[src/rtl/noc_pkt_pkg.sv]
// rtl/noc_pkt_pkg.sv - packet payload field layout shared by the mesh checkers and traffic generators
package noc_pkt_pkg;

    localparam int SEQ_LSB = 0;
    localparam int SEQ_W   = 16;
    localparam int SRC_LSB = 16;
    localparam int SRC_W   = 8;
    localparam int TS_LSB  = 24;
    localparam int TS_W    = 32;
    localparam int HDR_W   = TS_LSB + TS_W;

    localparam int ERR_ADDR = 0;
    localparam int ERR_SEQ  = 1;
    localparam int ERR_OVF  = 2;

    // Field order matches SEQ_LSB/SRC_LSB/TS_LSB from the bottom of the payload.
    typedef struct packed {
        logic [TS_W-1:0]  ts;
        logic [SRC_W-1:0] src;
        logic [SEQ_W-1:0] seq;
    } pkt_hdr_t;

    function automatic int src_id(input int sx, input int sy, input int x_cols);
        return sx + x_cols * sy;
    endfunction

endpackage

[src/rtl/rx_seq_table.sv]
// rtl/rx_seq_table.sv - per-source expected sequence number register file
module rx_seq_table
    import noc_pkt_pkg::*;
#(
    parameter int DEPTH = 4,
    parameter int IDX_W = 2
) (
    input  logic             clk,
    input  logic             rstn,
    input  logic [IDX_W-1:0] rd_idx,
    output logic [SEQ_W-1:0] rd_data,
    input  logic             wr_en,
    input  logic [IDX_W-1:0] wr_idx,
    input  logic [SEQ_W-1:0] wr_data
);

    logic [SEQ_W-1:0] mem_q [DEPTH];
    logic [SEQ_W-1:0] mem_d [DEPTH];

    // Out-of-range indices (non power-of-two DEPTH) read as zero and never write.
    always_comb begin
        rd_data = '0;
        if (32'(rd_idx) < 32'(DEPTH)) begin
            rd_data = mem_q[rd_idx];
        end
        for (int i = 0; i < DEPTH; i++) begin
            mem_d[i] = mem_q[i];
        end
        if (wr_en && (32'(wr_idx) < 32'(DEPTH))) begin
            mem_d[wr_idx] = wr_data;
        end
    end

    always_ff @(posedge clk or negedge rstn) begin
        if (!rstn) begin
            for (int i = 0; i < DEPTH; i++) begin
                mem_q[i] <= '0;
            end
        end else begin
            for (int i = 0; i < DEPTH; i++) begin
                mem_q[i] <= mem_d[i];
            end
        end
    end

endmodule

[config.mk]
export PLATFORM = ihp-sg13g2
export DESIGN_NAME = rx_seq_table
export DESIGN_NICKNAME = d
export VERILOG_FILES = /design/src/rtl/noc_pkt_pkg.sv /design/src/rtl/rx_seq_table.sv
export SDC_FILE = /design/constraint.sdc
export NUM_CORES = 1
export LEC_CHECK = 0
export ABC_AREA = 1
export BUFFER_PORTS_ARGS = -buffer_cell sg13g2_buf_2
export CAP_MARGIN = 40
export CORE_MARGIN = 20
export CORE_UTILIZATION = 59
export DETAILED_ROUTE_END_ITERATION = 16
export PLACE_DENSITY = 0.89
export SLEW_MARGIN = 20
export SYNTH_ARGS = -nofsm -noshare
export SYNTH_HDL_FRONTEND = slang
export SYNTH_SLANG_ARGS = --single-unit
[constraint.sdc]
create_clock -name clk -period 1 [get_ports clk]
set_clock_uncertainty 0.15 [all_clocks]
set_input_delay 0.1 -clock clk [delete_from_list [all_inputs] [get_ports clk]]
set_output_delay 0.1 -clock clk [all_outputs]
set_load 0.01 [all_outputs]
==> flow_metrics.py <==
metrics = {
    "grt": {
        "grt_pass1_vias": 3709,
        "grt_pass1_wl_mm": 25.0,
        "gr-usage-all-layers_pct": 11.1,
        "antenna_found_initial": 0,
        "grt_max_degree": 17,
        "gr-total-overflow": 0,
    },
    "cts": {
        "cts_buffers": 17,
        "htreeDepth": 4,
        "cts_tree": "built",
        "worstSkewPairLatency_ns": 0.33,
        "clkTransAtPathRegs_ns": 0.04,
        "cts.sinks": 64,
        "root_buffer": "buf_4",
        "clock_path_buffers": 2,
    },
    "timing": {
        "rsz0062_at_grt": "true",
        "fin_crit_ns": 1.14,
        "drv_fanout": 1,
        "fin_ws_ns": -0.145,
        "slew_headroom_pct": 91.8,
        "max_freq_mhz": 873,
        "fin_crit_sh_pct": 114,
        "hold_violations": 0,
        "worstMarginPinSlew_ns": 0.206,
        "setup-tns-final_ns": -1.64,
        "slew_viol_final": 0,
        "setup_violations": 22,
    },
    "logic_synthesis": {
        "synth_compound_area_share_pct": 0,
        "synth_cells": 439,
        "yosysTopAreaCell": "dfrbpq_1",
        "yosysMostFrequentCell": "nand2_1",
        "synth_warnings": 1,
        "syn_nets": 462,
        "synth_comb_area_leader": "simple AND/OR/NAND/NOR gates",
        "synth_area_mm2": 0.00631,
        "synth_xor_xnor_area_share_pct": 0,
        "synth_mux_area_share_pct": 0,
        "synth_top_area_share_pct": 49.7,
        "netlist_top_cells_area": "dfrbpq_1 50%, nand2_1 27%, nand3_1 5.2%",
        "ys_seq_area_share_pct": 49.7,
        "avgSynthCellArea_um2": 14.4,
        "dominantRegCellSynth": "dfrbpq_1",
        "ys_ff_latch": 64,
        "synth_simple_gate_area_share_pct": 42.9,
        "ys_types": 14,
        "netlist_top_cells_count": "236 x nand2_1, 64 x dfrbpq_1, 36 x nand3_1",
    },
    "power": {
        "peakVddDrop_mv": 12.3,
        "p_leak_nw": 197,
        "p_per_area_mw_per_mm2": 887,
    },
    "layout": {
        "drive_above_1_share_pct": 41.1,
        "fin_util_pct": 83.0,
        "area_delta_synth_final_pct": 33.4,
        "nets": 626,
        "fin_area_mm2": 0.00842,
        "finalNonFillerCells": 601,
        "largest_registers": "mem_q (64)",
        "largest_register_ff_count": 64,
        "num_antenna_cells": 0,
        "regMostFlops": "mem_q",
    },
    "setup_path": {
        "end_kind": "output port",
        "worst_ep_arrival_time_ns": 0.89,
        "cp_data_required_time_ns": 0.75,
        "cp_cell_sequence": "nand2_1, nor2b_1, nor2_1, buf_2",
        "critPathMaxFanout": 2,
        "critical-path-top-delay-family": "simple AND/OR/NAND/NOR gates",
        "critPathLaunchType": "register",
        "cpPeakStageDelay_ns": 0.20,
        "cp_slowest_cell": "dfrbpq_1",
        "critPathKind": "register to output port",
        "worst-path-buf-inv": 1,
    },
    "routing": {
        "dr.pass1.iters": 5,
        "routedWlPerCell_um": 31.1,
        "ant_nets": 0,
        "routed_via_density": 6.65,
        "drc_errors": 0,
        "wl_mm": 18.7,
        "vias": 3996,
        "drtIter0Drc": 569,
    },
    "floorplan": {
        "die_h_um": 143,
        "tap_cells": 0,
        "core_region_area_mm2": 0.0101,
        "ios": 39,
        "start_util_pct": 62.2,
        "num_rows": 26,
        "die_w_um": 143,
        "fp.dieArea_mm2": 0.0206,
    },
    "placed_design": {
        "placed_area_mm2": 0.00683,
        "dp.cells": 508,
        "portBuffers": 38,
        "dp_hpwl_mm": 9.20,
        "pre_cts_slack_ns": 0.0107,
        "gp_congestion": 0.491,
    },
    "job": {
        "max_cap_viol_count": 0,
    },
    "min_path": {
        "hold_path_class": "primary input to register",
    },
    "status": {
        "status": "finished with violations",
        "violations": "fanout limit, setup timing",
    },
}
-- worst paths after layout --
path | cells past startpoint | start | slack, ns | end
setup reg to reg | 4 | mem_q[36] | 0.25 | mem_q[36]
min in group asynchronous | 2 | rstn | 0.24 | mem_q[2]
hold / removal | 6 | wr_en | 0.04 | mem_q[60]
setup / recovery | 4 | mem_q[52] | -0.14 | rd_data[4]
max in group asynchronous | 4 | rstn | 0.14 | mem_q[53]
hold reg to reg | 2 | mem_q[53] | 0.15 | mem_q[53]
-- routing by layer --
| layer | wire (um) | up-vias | track usage [%] |
|---|---|---|---|
| Metal5 | 207 | - | 0 |
| Metal3 | 7220 | 418 | 16.0 |
| Metal4 | 2860 | 22 | 1.22 |
| Metal2 | 8390 | 1832 | 28.9 |
| Metal1 | - | 1724 | - |
-- through the flow --
stage / power, W / hold slack, ns
floorplan: 0.00462 / 0.0470
global placement: 0.00490 / 0.127
detailed placement: 0.00494 / 0.129
CTS: 0.00705 / 0.0176
global route: 0.00765 / 0.0347
finish: 0.00746 / 0.0446
-- cells by family (layout without fill, tap and decap cells) --
kind of cell | Yosys count | count (layout)
flops | 64 | 64
simple gates | 344 | 344
buf+inv | 31 | 193
-- tightest hold or removal path: cells and delay by family --
family,cells,cell delay (ns)
AND/OR/NAND/NOR,3,0.15
buffers and inverters,3,0.24
-- cell type report --
cell class	instances	area, um^2
inverter	5	36.3
multi-input combinational	344	3010
timing repair buffer	171	1760
fill	316	1730
sequential	64	3220
clock buffer	17	392
-- where the power goes --
group	total (W)	switching [W]	internal (W)
clock network	0.00199	0.000783	0.00121
registers	0.00420	0.000177	0.00402
logic	0.00127	0.000678	0.000596
total	0.00746	0.00164	0.00583
-- placed cells by master (no fill, tap or decap), drive strengths merged --
cell type,count
nor2b,32
dlygate4sd2,1
inv,5
nand3,36
dlygate4sd3,21
dfrbpq,64
nor2,19
nand2,257
buf,166
-- timing repair --
action / in CTS / in global routing
setup endpoints to repair: 16 / 78
hold buffers: 22 / 0
setup buffers: 39 / 15
pin swaps: 13 / 12
gates resized for setup: 43 / 102
endpoints found under the hold margin: 77 / 0
Note: power is estimated with default switching activity, not from simulation.
